$ cat src/rtl/pixel_fetch_if.sv
// pixel_fetch_if: syncgen timing inputs, frame buffer read bus and VGA outputs of pixel_fetch.
// PIXEL_FETCH_PALETTE_RAM_EN adds the palette write port.
interface pixel_fetch_if #(parameter int ADDR_W = 19);
   logic PCK, HS_IN, VS_IN, ENABLE_MEM, MEM_RD, VGA_HS, VGA_VS, FRAME_DONE, UNDERRUN;
   logic [9:0] HCNT, VCNT;
   logic [ADDR_W-1:0] MEM_ADDR;
   logic [7:0] MEM_RDATA;
   logic [3:0] VGA_R, VGA_G, VGA_B;
`ifdef PIXEL_FETCH_PALETTE_RAM_EN
   logic PAL_WE;
   logic [7:0] PAL_WADDR;
   logic [11:0] PAL_WDATA;
   modport master (
      input PCK, HS_IN, VS_IN, HCNT, VCNT, ENABLE_MEM, MEM_RDATA, PAL_WE, PAL_WADDR, PAL_WDATA,
      output MEM_ADDR, MEM_RD, VGA_R, VGA_G, VGA_B, VGA_HS, VGA_VS, FRAME_DONE, UNDERRUN
   );
   modport slave (
      output PCK, HS_IN, VS_IN, HCNT, VCNT, ENABLE_MEM, MEM_RDATA, PAL_WE, PAL_WADDR, PAL_WDATA,
      input MEM_ADDR, MEM_RD, VGA_R, VGA_G, VGA_B, VGA_HS, VGA_VS, FRAME_DONE, UNDERRUN
   );
`else
   modport master (
      input PCK, HS_IN, VS_IN, HCNT, VCNT, ENABLE_MEM, MEM_RDATA,
      output MEM_ADDR, MEM_RD, VGA_R, VGA_G, VGA_B, VGA_HS, VGA_VS, FRAME_DONE, UNDERRUN
   );
   modport slave (
      output PCK, HS_IN, VS_IN, HCNT, VCNT, ENABLE_MEM, MEM_RDATA,
      input MEM_ADDR, MEM_RD, VGA_R, VGA_G, VGA_B, VGA_HS, VGA_VS, FRAME_DONE, UNDERRUN
   );
`endif
endinterface

$ cat src/rtl/pixel_fetch.sv
// pixel_fetch: per-pixel frame buffer fetch of Julia iteration counts mapped to 12-bit VGA colour.
// Define PIXEL_FETCH_PALETTE_RAM_EN to replace the fixed colour formula with a writable 256x12 palette.
module pixel_fetch #(
   parameter int ADDR_W = 19,
   parameter int FRAME_WORDS = 307200,
   parameter logic [7:0] MAX_ITER = 8'hFF,
   parameter logic SYNC_POL = 1'b0
) (
   input logic CLK,
   input logic RST,
   pixel_fetch_if.master bus
);
   typedef enum logic [1:0] {IDLE, REQ, WAIT, CAPT} state_t;
   state_t state, state_nx;
   logic pck_d, vs_d, tick, vs_edge, armed, busy, wait_cnt, pend_blank, frame_done, underrun, last;
   logic [7:0] iter_q, iter_cur;
   logic [ADDR_W-1:0] addr;
   logic [1:0] hs_sr, vs_sr;
   logic [11:0] rgb, rgb_nx, hue;

   assign tick = bus.PCK & ~pck_d;
   assign vs_edge = (bus.VS_IN == SYNC_POL) && (vs_d != SYNC_POL);
   assign busy = (state == REQ) || (state == WAIT);
   assign last = addr == ADDR_W'(FRAME_WORDS - 1);
   // a tick landing in CAPT must already see the word captured in that cycle
   assign iter_cur = (state == CAPT) ? bus.MEM_RDATA : iter_q;

`ifdef PIXEL_FETCH_PALETTE_RAM_EN
   logic [11:0] pal [256];
   assign hue = pal[iter_cur];
   always_ff @(posedge CLK)
      if (!RST) for (int i = 0; i < 256; i++) pal[i] <= '0;
      else if (bus.PAL_WE) pal[bus.PAL_WADDR] <= bus.PAL_WDATA;
`else
   assign hue = (iter_cur == MAX_ITER) ? 12'h000 : {iter_cur[7:4], iter_cur[5:2], ~iter_cur[3:0]};
`endif

   always_comb begin
      state_nx = state;
      rgb_nx = (busy || pend_blank) ? 12'h000 : hue;
      if (state == REQ) state_nx = WAIT;
      else if (state == WAIT && wait_cnt) state_nx = CAPT;
      else if (!busy) state_nx = tick ? REQ : IDLE;
   end

   always_ff @(posedge CLK) begin
      pck_d <= bus.PCK;
      vs_d <= bus.VS_IN;
      if (!RST) begin
         state <= IDLE;
         wait_cnt <= 1'b0;
         armed <= 1'b0;
         pend_blank <= 1'b1;
         iter_q <= '0;
         addr <= '0;
         frame_done <= 1'b0;
         underrun <= 1'b0;
         hs_sr <= {2{~SYNC_POL}};
         vs_sr <= {2{~SYNC_POL}};
         rgb <= '0;
      end else begin
         state <= state_nx;
         wait_cnt <= (state == WAIT) && !wait_cnt;
         armed <= armed | vs_edge;
         addr <= vs_edge ? '0 : bus.MEM_RD ? (last ? '0 : addr + 1'b1) : addr;
         frame_done <= bus.MEM_RD & last;
         if (state == CAPT) iter_q <= bus.MEM_RDATA;
         if (tick) begin
            rgb <= rgb_nx;
            hs_sr <= {hs_sr[0], bus.HS_IN};
            vs_sr <= {vs_sr[0], bus.VS_IN};
            // a tick during an unfinished fetch cannot start a read, so its pixel is blank
            pend_blank <= busy | ~(bus.ENABLE_MEM & (armed | vs_edge));
            underrun <= underrun | busy;
         end
      end
   end

   // syncgen only enables fetching inside the 640x480 active area
   always_ff @(posedge CLK)
      if (RST && tick && bus.ENABLE_MEM) assert (bus.HCNT < 10'd640 && bus.VCNT < 10'd480);

   assign bus.MEM_RD = (state == REQ) && !pend_blank;
   assign bus.MEM_ADDR = addr;
   assign {bus.VGA_R, bus.VGA_G, bus.VGA_B} = rgb;
   assign bus.VGA_HS = hs_sr[1];
   assign bus.VGA_VS = vs_sr[1];
   assign bus.FRAME_DONE = frame_done;
   assign bus.UNDERRUN = underrun;
endmodule

$ cat src/flat_wrapper.sv
// flat-port wrapper written by rule: the top's interface ports become plain ports
module pixel_fetch_flat 
#(
   parameter int ADDR_W = 19,
   parameter int FRAME_WORDS = 307200,
   parameter logic [7:0] MAX_ITER = 8'hFF,
   parameter logic SYNC_POL = 1'b0
)
  (CLK, RST, bus_PCK, bus_HS_IN, bus_VS_IN, bus_HCNT, bus_VCNT, bus_ENABLE_MEM, bus_MEM_RDATA, bus_MEM_ADDR, bus_MEM_RD, bus_VGA_R, bus_VGA_G, bus_VGA_B, bus_VGA_HS, bus_VGA_VS, bus_FRAME_DONE, bus_UNDERRUN);
  pixel_fetch_if #(.ADDR_W(ADDR_W)) bus_i ();
  input logic CLK;
  input logic RST;
  input wire logic [$bits(bus_i.PCK)-1:0] bus_PCK;
  input wire logic [$bits(bus_i.HS_IN)-1:0] bus_HS_IN;
  input wire logic [$bits(bus_i.VS_IN)-1:0] bus_VS_IN;
  input wire logic [$bits(bus_i.HCNT)-1:0] bus_HCNT;
  input wire logic [$bits(bus_i.VCNT)-1:0] bus_VCNT;
  input wire logic [$bits(bus_i.ENABLE_MEM)-1:0] bus_ENABLE_MEM;
  input wire logic [$bits(bus_i.MEM_RDATA)-1:0] bus_MEM_RDATA;
  output wire logic [$bits(bus_i.MEM_ADDR)-1:0] bus_MEM_ADDR;
  output wire logic [$bits(bus_i.MEM_RD)-1:0] bus_MEM_RD;
  output wire logic [$bits(bus_i.VGA_R)-1:0] bus_VGA_R;
  output wire logic [$bits(bus_i.VGA_G)-1:0] bus_VGA_G;
  output wire logic [$bits(bus_i.VGA_B)-1:0] bus_VGA_B;
  output wire logic [$bits(bus_i.VGA_HS)-1:0] bus_VGA_HS;
  output wire logic [$bits(bus_i.VGA_VS)-1:0] bus_VGA_VS;
  output wire logic [$bits(bus_i.FRAME_DONE)-1:0] bus_FRAME_DONE;
  output wire logic [$bits(bus_i.UNDERRUN)-1:0] bus_UNDERRUN;
  assign bus_i.PCK = bus_PCK;
  assign bus_i.HS_IN = bus_HS_IN;
  assign bus_i.VS_IN = bus_VS_IN;
  assign bus_i.HCNT = bus_HCNT;
  assign bus_i.VCNT = bus_VCNT;
  assign bus_i.ENABLE_MEM = bus_ENABLE_MEM;
  assign bus_i.MEM_RDATA = bus_MEM_RDATA;
  assign bus_MEM_ADDR = bus_i.MEM_ADDR;
  assign bus_MEM_RD = bus_i.MEM_RD;
  assign bus_VGA_R = bus_i.VGA_R;
  assign bus_VGA_G = bus_i.VGA_G;
  assign bus_VGA_B = bus_i.VGA_B;
  assign bus_VGA_HS = bus_i.VGA_HS;
  assign bus_VGA_VS = bus_i.VGA_VS;
  assign bus_FRAME_DONE = bus_i.FRAME_DONE;
  assign bus_UNDERRUN = bus_i.UNDERRUN;
  pixel_fetch #(.ADDR_W(ADDR_W), .FRAME_WORDS(FRAME_WORDS), .MAX_ITER(MAX_ITER), .SYNC_POL(SYNC_POL)) u_core (.CLK(CLK), .RST(RST), .bus(bus_i));
endmodule
$ cat config.mk
export PLATFORM = ihp-sg13g2
export DESIGN_NAME = pixel_fetch_flat
export DESIGN_NICKNAME = d
export VERILOG_FILES = /design/src/rtl/pixel_fetch_if.sv /design/src/rtl/pixel_fetch.sv /design/src/flat_wrapper.sv
export SDC_FILE = /design/constraint.sdc
export NUM_CORES = 1
export LEC_CHECK = 0
export BUFFER_PORTS_ARGS = -buffer_cell sg13g2_buf_2
export CELL_PAD_IN_SITES_DETAIL_PLACEMENT = 0
export CELL_PAD_IN_SITES_GLOBAL_PLACEMENT = 1
export CORE_UTILIZATION = 38
export CTS_CLUSTER_SIZE = 5
export DETAILED_ROUTE_END_ITERATION = 10
export PLACE_DENSITY_LB_ADDON = 0.3
export SLEW_MARGIN = 40
export SYNTH_ARGS = -nofsm -noshare
export SYNTH_HDL_FRONTEND = slang
export SYNTH_SLANG_ARGS = --single-unit
$ cat constraint.sdc
create_clock -name CLK -period 1.02 [get_ports CLK]
set_input_delay 0.153 -clock CLK [delete_from_list [all_inputs] [get_ports CLK]]
set_output_delay 0.153 -clock CLK [all_outputs]
set_load 0.03 [all_outputs]
==> results.json, run 1 <==
{
  "outcome": "finished, violations left",
  "violations": "setup timing",
  "syn_area_um2": 4300,
  "tightestPinTransition_ps": 163,
  "grtUsageTotal": 0.0532,
  "io_pins": 70,
  "start_util": 0.397,
  "final_common_cell": "buf_2",
  "min_path_type": "primary input to flop",
  "place_inst": 366,
  "antenna_cells": 0,
  "path_clk_slew_ps": 50,
  "design.die.area_um2": 20000,
  "post-route-drc-count": 0,
  "via_count": 1849,
  "cts_buffer_depth": 2,
  "synthTopCellsByArea": "dfrbpq_1 57%, nor2_1 5.1%, nand2_1 4.7%, xor2_1 4.7%, mux2_1 3.8%",
  "wirelength_um": 7390,
  "insertion_delay_ps": 230,
  "setup_tns_ps": -54.2,
  "register_area_um2": 2470,
  "n_tap_cell": 0,
  "grt_pass1_vias": 1985,
  "cts_root_buf": "buf_4",
  "synth_seq_cells": 50,
  "power.density_nw_per_um2": 644,
  "start_kind": "flop",
  "drv_slew": 0,
  "synth_compound_area_frac": 0.0430,
  "synth_cell_types": 28,
  "synthCells": 234,
  "cp-end-kind": "flop",
  "relSlewSlack": 0.935,
  "fmax_ghz": 0.960,
  "synth_xor_xnor_area_share": 0.0574,
  "grt_max_degree": 9,
  "yosys.area.top_type_share": 0.570,
  "setup-violations-final": 4,
  "die_w_um": 141,
  "first_pass_iters": 4,
  "yosysSeqAreaShare": 0.570,
  "finalHoldViolCount": 0,
  "cp_max_fo": 5,
  "fillCellCount": 656,
  "switching_share": 0.154,
  "antenna_found_initial": 0,
  "synth_comb_area_leader": "simple AND/OR/NAND/NOR gates",
  "critPathKind": "flop to flop",
  "final_cell_mix": "60 x buf_2, 50 x tiehi, 41 x buf_1",
  "cts_num_sinks": 50,
  "yosys_warnings": 1,
  "fin_cells": 391,
  "min_from": "bus_VS_IN",
  "gr-total-overflow": 0,
  "synthSimpleGateAreaFrac": 0.247,
  "nets": 420,
  "irDropWorstVdd_v": 0.00609,
  "drive_above_1_share": 0.258,
  "rows": 27,
  "cts_max_level": 3,
  "drtAntennaViolNets": 0,
  "place_congestion": 0.474,
  "period_share": 1.02,
  "initialDrtViolationCount": 73,
  "yosysTopAreaCell": "dfrbpq_1",
  "internal_power_w": 0.00308,
  "fin_crit_ps": 1040,
  "rr_startpoint": "u_core.bus.MEM_ADDR[4]",
  "power.switching_w": 0.000561,
  "drv_cap": 0,
  "arrival_ps": 1160,
  "finClkSkew_ps": 3.17,
  "syn2layout_area_growth_pct": 31.5,
  "tritoncts": "built",
  "via_per_inst": 4.73,
  "pwr-share-comb": 0.047,
  "post-route-worst-setup-slack_ps": -22.2,
  "drv_fanout": 0,
  "avgSynthCellArea_um2": 18.4,
  "pwr-share-seq": 0.733,
  "worst_ep_required_time_ps": 1140,
  "wl_per_cell_um": 18.9,
  "numPortBuffers": 49,
  "fp.dieH_um": 141,
  "p_leak_nw": 343,
  "synthMuxAreaShare": 0.0426,
  "multi_input_area_um2": 1710,
  "power_frac_clock": 0.219,
  "place_hpwl_um": 5740,
  "crit_path_start": "u_core.bus.MEM_ADDR[4]",
  "grt_setup_unrepaired": "yes",
  "design.core.area_um2": 10800,
  "cts-buffers-inserted": 9,
  "grt_pass1_wl_um": 11900
}
## Yosys cell counts
master,number
mux2_1,9
nor2b_1,3
nor4_2,1
nand4_1,8
a22oi_1,2
nor3_1,1
nor2b_2,2
xnor2_1,3
inv_1,5
buf_2,3
tiehi,1
nand2_1,28
buf_8,1
nand3_1,15
xor2_1,14
nor4_1,2
nand2b_1,5
and4_1,4
buf_1,6
nor2_1,30
and3_1,5
mux2_2,1
a21oi_1,9
dfrbpq_1,50
o21ai_1,9
or2_1,1
buf_16,1
and2_1,15
## routing by layer
metal	part of all wire	GRT usage	vias to the layer above	routed length (µm)
Metal1	-	-	1080	-
Metal2	0.56	0.133	763	4140
Metal3	0.44	0.0853	6	3220
Metal4	0.0035	0	0	26
Metal5	0	0	-	0
## worst max-delay path, cell delays in order, from the launching register on
cell,delay [ps]
dfrbpq_2,190
and4_1,150
and3_2,180
buf_8,100
nand3_1,100
buf_1,100
nand3_1,50
a21oi_1,60
## logic make-up (layout without fill, tap and decap cells)
kind of cell	after synthesis	after routing
compound gates	20	20
xor+xnor	17	17
buf+inv	16	124
flops	50	50
mux	10	10
other cells	1	50
simple gates	120	120
## timing repair
action,4_1_cts,5_1_grt
pin swaps,5,14
setup endpoints to repair,18,28
hold buffers,0,0
resized for setup,9,14
setup buffers,4,7
## worst paths after layout
check                             to  slack (ps)  cells after the start
max          u_core.bus.MEM_ADDR[15]         -20                      7
min                      u_core.vs_d          20                      1
max reg2reg  u_core.bus.MEM_ADDR[15]         -20                      7
min reg2reg          u_core.wait_cnt         260                      1
## power by group through the flow
stage                     clock, W  sequential, W  combinational, W
after floorplan                  0        0.00272         0.0000814
after global placement           0        0.00271          0.000161
after detailed placement         0        0.00271          0.000162
after CTS                 0.000837        0.00267          0.000165
after global routing      0.000910        0.00267          0.000196
final                     0.000799        0.00267          0.000172
## sequential cells by signal, summed over array words and instances (netlist names)
name / flops
u_core.bus.MEM_ADDR: 19
u_core.rgb: 10
u_core.iter_q: 8
u_core.hs_sr: 2
u_core.state: 2
u_core.vs_sr: 2
u_core.armed: 1
u_core.bus.FRAME_DONE: 1
u_core.bus.UNDERRUN: 1
u_core.pck_d: 1
u_core.pend_blank: 1
u_core.vs_d: 1
u_core.wait_cnt: 1
## metrics by stage
stage	worst slack, ps	area (µm²)	utilization	total power, W	hold WS (ps)
floorplan	-67.5	4690	-	0.00280	185
global placement	-46.7	5320	0.492	0.00287	253
detailed placement	-56.0	5320	0.492	0.00287	256
CTS	-32.0	5560	0.514	0.00367	12.8
global route	-125	5650	0.522	0.00377	1.56
finish	-22.2	5650	0.522	0.00364	18.1
## area by class of cell
type | instances | share of cell area
flip-flops and latches | 50 | 0.438
multi-input cells | 167 | 0.303
repair buffers | 103 | 0.160
tie cells | 50 | 0.0642
clock buffers | 10 | 0.0244
clock inverters | 6 | 0.00578
inverters | 5 | 0.00481
No activity file was read; power rests on OpenSTA's default activity.
==> run 2, diff against run 1 <==
--- a/config.mk
+++ b/config.mk
@@ -5,10 +5,11 @@
 export SDC_FILE = /design/constraint.sdc
 export NUM_CORES = 1
 export LEC_CHECK = 0
+export ABC_AREA = 1
 export BUFFER_PORTS_ARGS = -buffer_cell sg13g2_buf_2
 export CELL_PAD_IN_SITES_DETAIL_PLACEMENT = 0
 export CELL_PAD_IN_SITES_GLOBAL_PLACEMENT = 1
-export CORE_UTILIZATION = 38
+export CORE_UTILIZATION = 37
 export CTS_CLUSTER_SIZE = 5
 export DETAILED_ROUTE_END_ITERATION = 10
 export PLACE_DENSITY_LB_ADDON = 0.3
==> run 2 against run 1 <==
The run still ends with setup timing unresolved. Synthesized cell count up 4.7%. First-iteration DRC count increased by 29%. Critical path type unchanged. Worst hold slack gained 68 ps.
==> results.json, run 2 <==
{
  "outcome": "finished, violations left",
  "violations": "setup timing",
  "post-route-worst-setup-slack_ps": -173,
  "syn2layout_area_growth_pct": 38.7,
  "via_count": 1932,
  "rows": 27,
  "start_kind": "flop",
  "cts-buffers-inserted": 9,
  "reg2reg_depth": 9,
  "fillCellCount": 670,
  "numPortBuffers": 49,
  "fin_crit_ps": 1190,
  "drtAntennaViolNets": 0,
  "yosys_warnings": 1,
  "synthCells": 245,
  "io_pins": 70,
  "internal_power_w": 0.00309,
  "path_clk_slew_ps": 50,
  "synth_flop_cell": "dfrbpq_1",
  "tightestPinTransition_ps": 249,
  "n_tap_cell": 0,
  "tritoncts": "built",
  "fin_util": 0.529,
  "yosysMostFrequentCell": "dfrbpq_1",
  "min_from": "RST",
  "critPathKind": "flop to flop",
  "path_cells": "inv_4, nor3_2, nand2_2, nor2_2, nand3_1, nor3_2, nand3_1, xnor2_1, nor2_1",
  "arrival_ps": 1310,
  "cts_num_sinks": 50,
  "antenna_cells": 0,
  "yosys.area.top_type_share": 0.602,
  "syn_area_um2": 4070,
  "avgSynthCellArea_um2": 16.6,
  "final_area_um2": 5650,
  "wirelength_um": 7640,
  "die_w_um": 140,
  "relSlewSlack": 0.901,
  "finalHoldViolCount": 0,
  "insertion_delay_ps": 240,
  "wl_per_cell_um": 18.3,
  "min_path_type": "primary input to flop",
  "synth_common_cells": "50 x dfrbpq_1, 43 x nor2_1, 26 x nand2_1",
  "post-route-drc-count": 0,
  "design.core.area_um2": 10700,
  "fp.dieH_um": 140,
  "p_leak_nw": 329,
  "cts_buffer_depth": 2,
  "period_share": 1.17,
  "place_hpwl_um": 5920,
  "cts_max_level": 3,
  "synthTopCellsByArea": "dfrbpq_1 60%, nor2_1 7.7%, nand2_1 4.6%, nor3_1 4.0%, o21ai_1 3.6%",
  "pwr-share-comb": 0.057,
  "grt_pass1_vias": 2028,
  "cp_max_fo": 3,
  "final_common_cell": "buf_2",
  "irDropWorstVdd_v": 0.00824,
  "fmax_ghz": 0.839,
  "initialDrtViolationCount": 94,
  "antenna_found_initial": 0,
  "power_frac_clock": 0.213,
  "yosysSeqAreaShare": 0.602,
  "grt_pass1_wl_um": 12100,
  "synth_seq_cells": 50,
  "worst_ep_required_time_ps": 1140,
  "final_cell_mix": "57 x buf_2, 54 x buf_1, 50 x tiehi",
  "crit_path_start": "u_core.state[0]",
  "grt_max_degree": 9,
  "grt_setup_unrepaired": "yes",
  "drv_cap": 0,
  "hold_path_depth": 2,
  "drv_fanout": 0,
  "power.density_nw_per_um2": 652,
  "cp_slowest_cell": "dfrbpq_2",
  "synth_cell_types": 25,
  "via_per_inst": 4.63,
  "r2r_slack_ps": -170,
  "crit_path_max_incr_delay_ps": 200,
  "nets": 447,
  "drv_slew": 0,
  "drive_above_1_share": 0.249,
  "yosysTopAreaCell": "dfrbpq_1",
  "gr-total-overflow": 0,
  "largest_reg_flops": 19,
  "place_congestion": 0.481,
  "placed_cell_area_um2": 5270,
  "rr_startpoint": "u_core.state[0]",
  "grtUsageTotal": 0.0561,
  "design.die.area_um2": 19600,
  "switching_share": 0.160,
  "setup-violations-final": 17,
  "cts_root_buf": "buf_4",
  "start_util": 0.381,
  "finClkSkew_ps": 6.15,
  "pwr-share-seq": 0.730,
  "cp-end-kind": "flop",
  "power.switching_w": 0.000589,
  "first_pass_iters": 4
}
==> run 2: changes by cell type in the layout (fill, tap and decap cells not counted), moves of 6 or more <==
cell | before | now
buf_1 | 41 | 54
inv_1 | 11 | 28
o21ai_1 | 9 | 16
mux2_1 | 8 | 2
dfrbpq_1 | 36 | 48
nand4_1 | 8 | 1
nor3_1 | 1 | 13
xor2_1 | 14 | 0
nor3_2 | 0 | 8
nor2_2 | 1 | 12
dfrbpq_2 | 14 | 2
and2_1 | 12 | 5
==> run 2: cells by family after synthesis <==
group           Yosys count  synth area share
compound gates           33            0.0757
xor+xnor                  2           0.00713
buf+inv                  34            0.0508
flops                    50             0.602
mux                       2           0.00891
other cells               1           0.00178
simple gates            123             0.254
==> run 2: worst max-delay path: cells and delay by family, from the launching register on <==
kind	cells	cell delay, ps
flops	1	200
buf+inv	1	30
xor+xnor	1	120
simple gates	7	720
==> run 2: power groups by stage <==
stage / logic (W) / clock network [W] / registers, W
floorplan: 0.0000925 / 0 / 0.00275
global placement: 0.000195 / 0 / 0.00273
detailed placement: 0.000197 / 0 / 0.00273
CTS: 0.000202 / 0.000830 / 0.00269
global route: 0.000234 / 0.000909 / 0.00269
finish: 0.000209 / 0.000786 / 0.00269
==> run 2: area by class of cell <==
type                    count  area (µm²)  share of cell area
flip-flops and latches     50        2450               0.434
tie cells                  50         363              0.0642
inverters                  25         145              0.0257
clock inverters             6        32.7             0.00578
multi-input cells         160        1520               0.268
clock buffers               9         131              0.0231
repair buffers            117        1010               0.179
==> run 2: metal layers <==
layer / vias to the layer above / routed length (µm) / GRT usage
Metal1: 1123 / - / -
Metal2: 789 / 4230 / 0.139
Metal3: 20 / 3350 / 0.0907
Metal4: 0 / 68 / 0
Metal5: - / 0 / 0
==> run 2: worst paths after layout <==
path,to
setup / recovery,u_core.bus.MEM_ADDR[18]
hold / removal,u_core.pend_blank
setup reg to reg,u_core.bus.MEM_ADDR[18]
hold reg to reg,u_core.wait_cnt
==> run 2: metrics by stage <==
| stage | power [W] | TNS (ps) | setup slack (ps) | cells | hold slack [ps] |
|---|---|---|---|---|---|
| 4_1_cts | 0.00372 | -1660 | -158 | 414 | 2.11 |
| 3_3_place_gp | 0.00292 | -1270 | -122 | 394 | 250 |
| 5_1_grt | 0.00383 | -3920 | -291 | 417 | 58.1 |
| 6_report | 0.00368 | -1700 | -173 | 417 | 85.7 |
| 3_5_place_dp | 0.00292 | -1790 | -157 | 394 | 248 |
| 2_1_floorplan | 0.00284 | -2880 | -301 | 294 | 185 |
==> run 2: what timing repair did <==
item,CTS,global route
hold buffers,1,1
gates resized for setup,12,21
hold endpoints to repair,1,1
setup buffers,18,5
endpoints found under the setup margin,19,26
pin swaps,3,6
==> run 3, diff against run 2 <==
--- a/config.mk
+++ b/config.mk
@@ -6,13 +6,14 @@
 export NUM_CORES = 1
 export LEC_CHECK = 0
 export ABC_AREA = 1
-export BUFFER_PORTS_ARGS = -buffer_cell sg13g2_buf_2
+export BUFFER_PORTS_ARGS = -buffer_cell sg13g2_buf_4
 export CELL_PAD_IN_SITES_DETAIL_PLACEMENT = 0
 export CELL_PAD_IN_SITES_GLOBAL_PLACEMENT = 1
 export CORE_UTILIZATION = 37
 export CTS_CLUSTER_SIZE = 5
 export DETAILED_ROUTE_END_ITERATION = 10
 export PLACE_DENSITY_LB_ADDON = 0.3
+export REMOVE_ABC_BUFFERS = 1
 export SLEW_MARGIN = 40
 export SYNTH_ARGS = -nofsm -noshare
 export SYNTH_HDL_FRONTEND = slang
==> run 3 against run 2 <==
The run still ends with setup timing unresolved. Critical endpoint unchanged. Combinational power is 15% higher. Critical path type unchanged. Register-to-register slack better by 20 ps. Design area is 6.0% higher. Largest cell class unchanged. Utilization is 3.2 points higher. Setup slack better by 16 ps.
==> results.json, run 3 (same netlist as run 2, synthesis figures left out) <==
{
  "first_pass_iters": 4,
  "violations": "setup timing",
  "fin_crit_ps": 1180,
  "grt_pass1_wl_um": 12500,
  "worst_ep_required_time_ps": 1130,
  "n_tap_cell": 0,
  "tightestPinTransition_ps": 210,
  "relSlewSlack": 0.916,
  "crit_end": "u_core.bus.MEM_ADDR[18]",
  "nets": 447,
  "wl_metal4_um": 70,
  "cts-buffers-inserted": 9,
  "gr-total-overflow": 0,
  "irDropWorstVdd_v": 0.00638,
  "place_hpwl_um": 6030,
  "outcome": "finished, violations left",
  "setup-violations-final": 18,
  "antenna_cells": 0,
  "syn2layout_area_growth_pct": 47.0,
  "wl_metal2_um": 4130,
  "insertion_delay_ps": 230,
  "min_from": "bus_HS_IN",
  "grt_setup_unrepaired": "yes",
  "finalHoldViolCount": 0,
  "period_share": 1.15,
  "place_inst": 389,
  "largest_reg_flops": 19,
  "critPathKind": "flop to flop",
  "place_congestion": 0.474,
  "grt_pass1_vias": 2173,
  "initialDrtViolationCount": 69,
  "die_w_um": 140,
  "design.core.area_um2": 10700,
  "drive_above_1_share": 0.283,
  "p_leak_nw": 323,
  "rr_startpoint": "u_core.state[0]",
  "wl_per_cell_um": 18.5,
  "rows": 27,
  "r2r_slack_ps": -160,
  "fp.dieH_um": 140,
  "post-route-drc-count": 0,
  "cts_num_sinks": 50,
  "via_count": 1969,
  "finClkSkew_ps": 4.66,
  "cp_max_fo": 3,
  "post-route-worst-setup-slack_ps": -157,
  "grtUsageTotal": 0.0565,
  "r2r_end": "u_core.bus.MEM_ADDR[18]",
  "cts_buffer_depth": 2,
  "routed.top_layer": "Metal4",
  "antenna_found_initial": 0,
  "path_clk_slew_ps": 50,
  "via_per_inst": 4.72,
  "drv_slew": 0,
  "placed_cell_area_um2": 5500,
  "crit_path_start": "u_core.state[0]",
  "start_kind": "flop",
  "power.density_nw_per_um2": 620,
  "final_cell_mix": "59 x buf_4, 51 x buf_1, 50 x tiehi",
  "wirelength_um": 7710,
  "start_util": 0.381,
  "reg2reg_depth": 9,
  "place_ws_ps": -180,
  "cts_max_level": 3,
  "drv_fanout": 0,
  "cts_root_buf": "buf_4",
  "io_pins": 70,
  "cp-end-kind": "flop",
  "final_common_cell": "buf_4",
  "fin_cells": 417,
  "drv_cap": 0,
  "fmax_ghz": 0.850,
  "drtAntennaViolNets": 0,
  "design.die.area_um2": 19600,
  "grt_max_degree": 9,
  "numPortBuffers": 49,
  "arrival_ps": 1290,
  "setup_tns_ps": -1770,
  "tritoncts": "built",
  "min_path_type": "primary input to flop",
  "wl_metal3_um": 3510,
  "final_area_um2": 5990
}
-- run 3: changes by cell type in the layout (fill, tap and decap cells not counted), moves of 2 or more --
cell | before | now
inv_2 | 2 | 6
buf_4 | 12 | 59
nand2_2 | 6 | 8
nand2_1 | 22 | 20
nor3_1 | 13 | 10
buf_2 | 57 | 11
buf_8 | 1 | 3
buf_1 | 54 | 51
inv_1 | 28 | 23
nor3_2 | 8 | 11
-- run 3: metal layers --
layer / GRT usage / vias up
Metal1: - / 1123
Metal2: 0.133 / 833
Metal3: 0.0967 / 13
Metal4: 0 / 0
Metal5: 0 / -
-- run 3: what timing repair did --
| action | in CTS | in global routing |
|---|---|---|
| setup endpoints to repair | 22 | 31 |
| setup buffers | 13 | 12 |
| hold buffers | 2 | 0 |
| pin swaps | 8 | 15 |
| hold endpoints to repair | 2 | 0 |
| gates resized for setup | 19 | 31 |
-- run 3: how the worst min path moves through the flow --
stage | to | slack, ps | cells after the start
2_1_floorplan | u_core.pck_d | 190 | 0
3_3_place_gp | u_core.wait_cnt | 250 | 1
4_1_cts | u_core.hs_sr[0] | 130 | 3
6_report | u_core.hs_sr[0] | 140 | 3
3_5_place_dp | u_core.pck_d | 250 | 1
5_1_grt | u_core.vs_sr[0] | 120 | 3
-- run 3: cell type report --
class                   count  area [µm²]
repair buffers            117        1300
clock buffers               9         131
tie cells                  50         363
clock inverters             6        32.7
fillers                   619        4690
inverters                  25         158
multi-input cells         160        1550
flip-flops and latches     50        2450
-- run 3: stage by stage --
stage                      util  hold slack (ps)  total power [W]
final                     0.560              140          0.00371
after global routing      0.560              122          0.00384
after CTS                 0.548              128          0.00373
after detailed placement  0.515              249          0.00294
after global placement    0.515              246          0.00294
after floorplan               -              185          0.00283
-- run 3: worst max-delay path: stages (launching register included) --
cell      delay (ps)
dfrbpq_2         210
inv_4             30
nor3_2           110
nand2_2           90
nor2_2            80
nand3_1          120
nor3_2           120
nand3_1          140
xnor2_1          120
nor2_1            50
-- run 3: power breakdown --
group | switching [W] | internal, W
logic | 0.000138 | 0.000102
clock network | 0.000440 | 0.000343
registers | 0.0000157 | 0.00267
total | 0.000594 | 0.00312
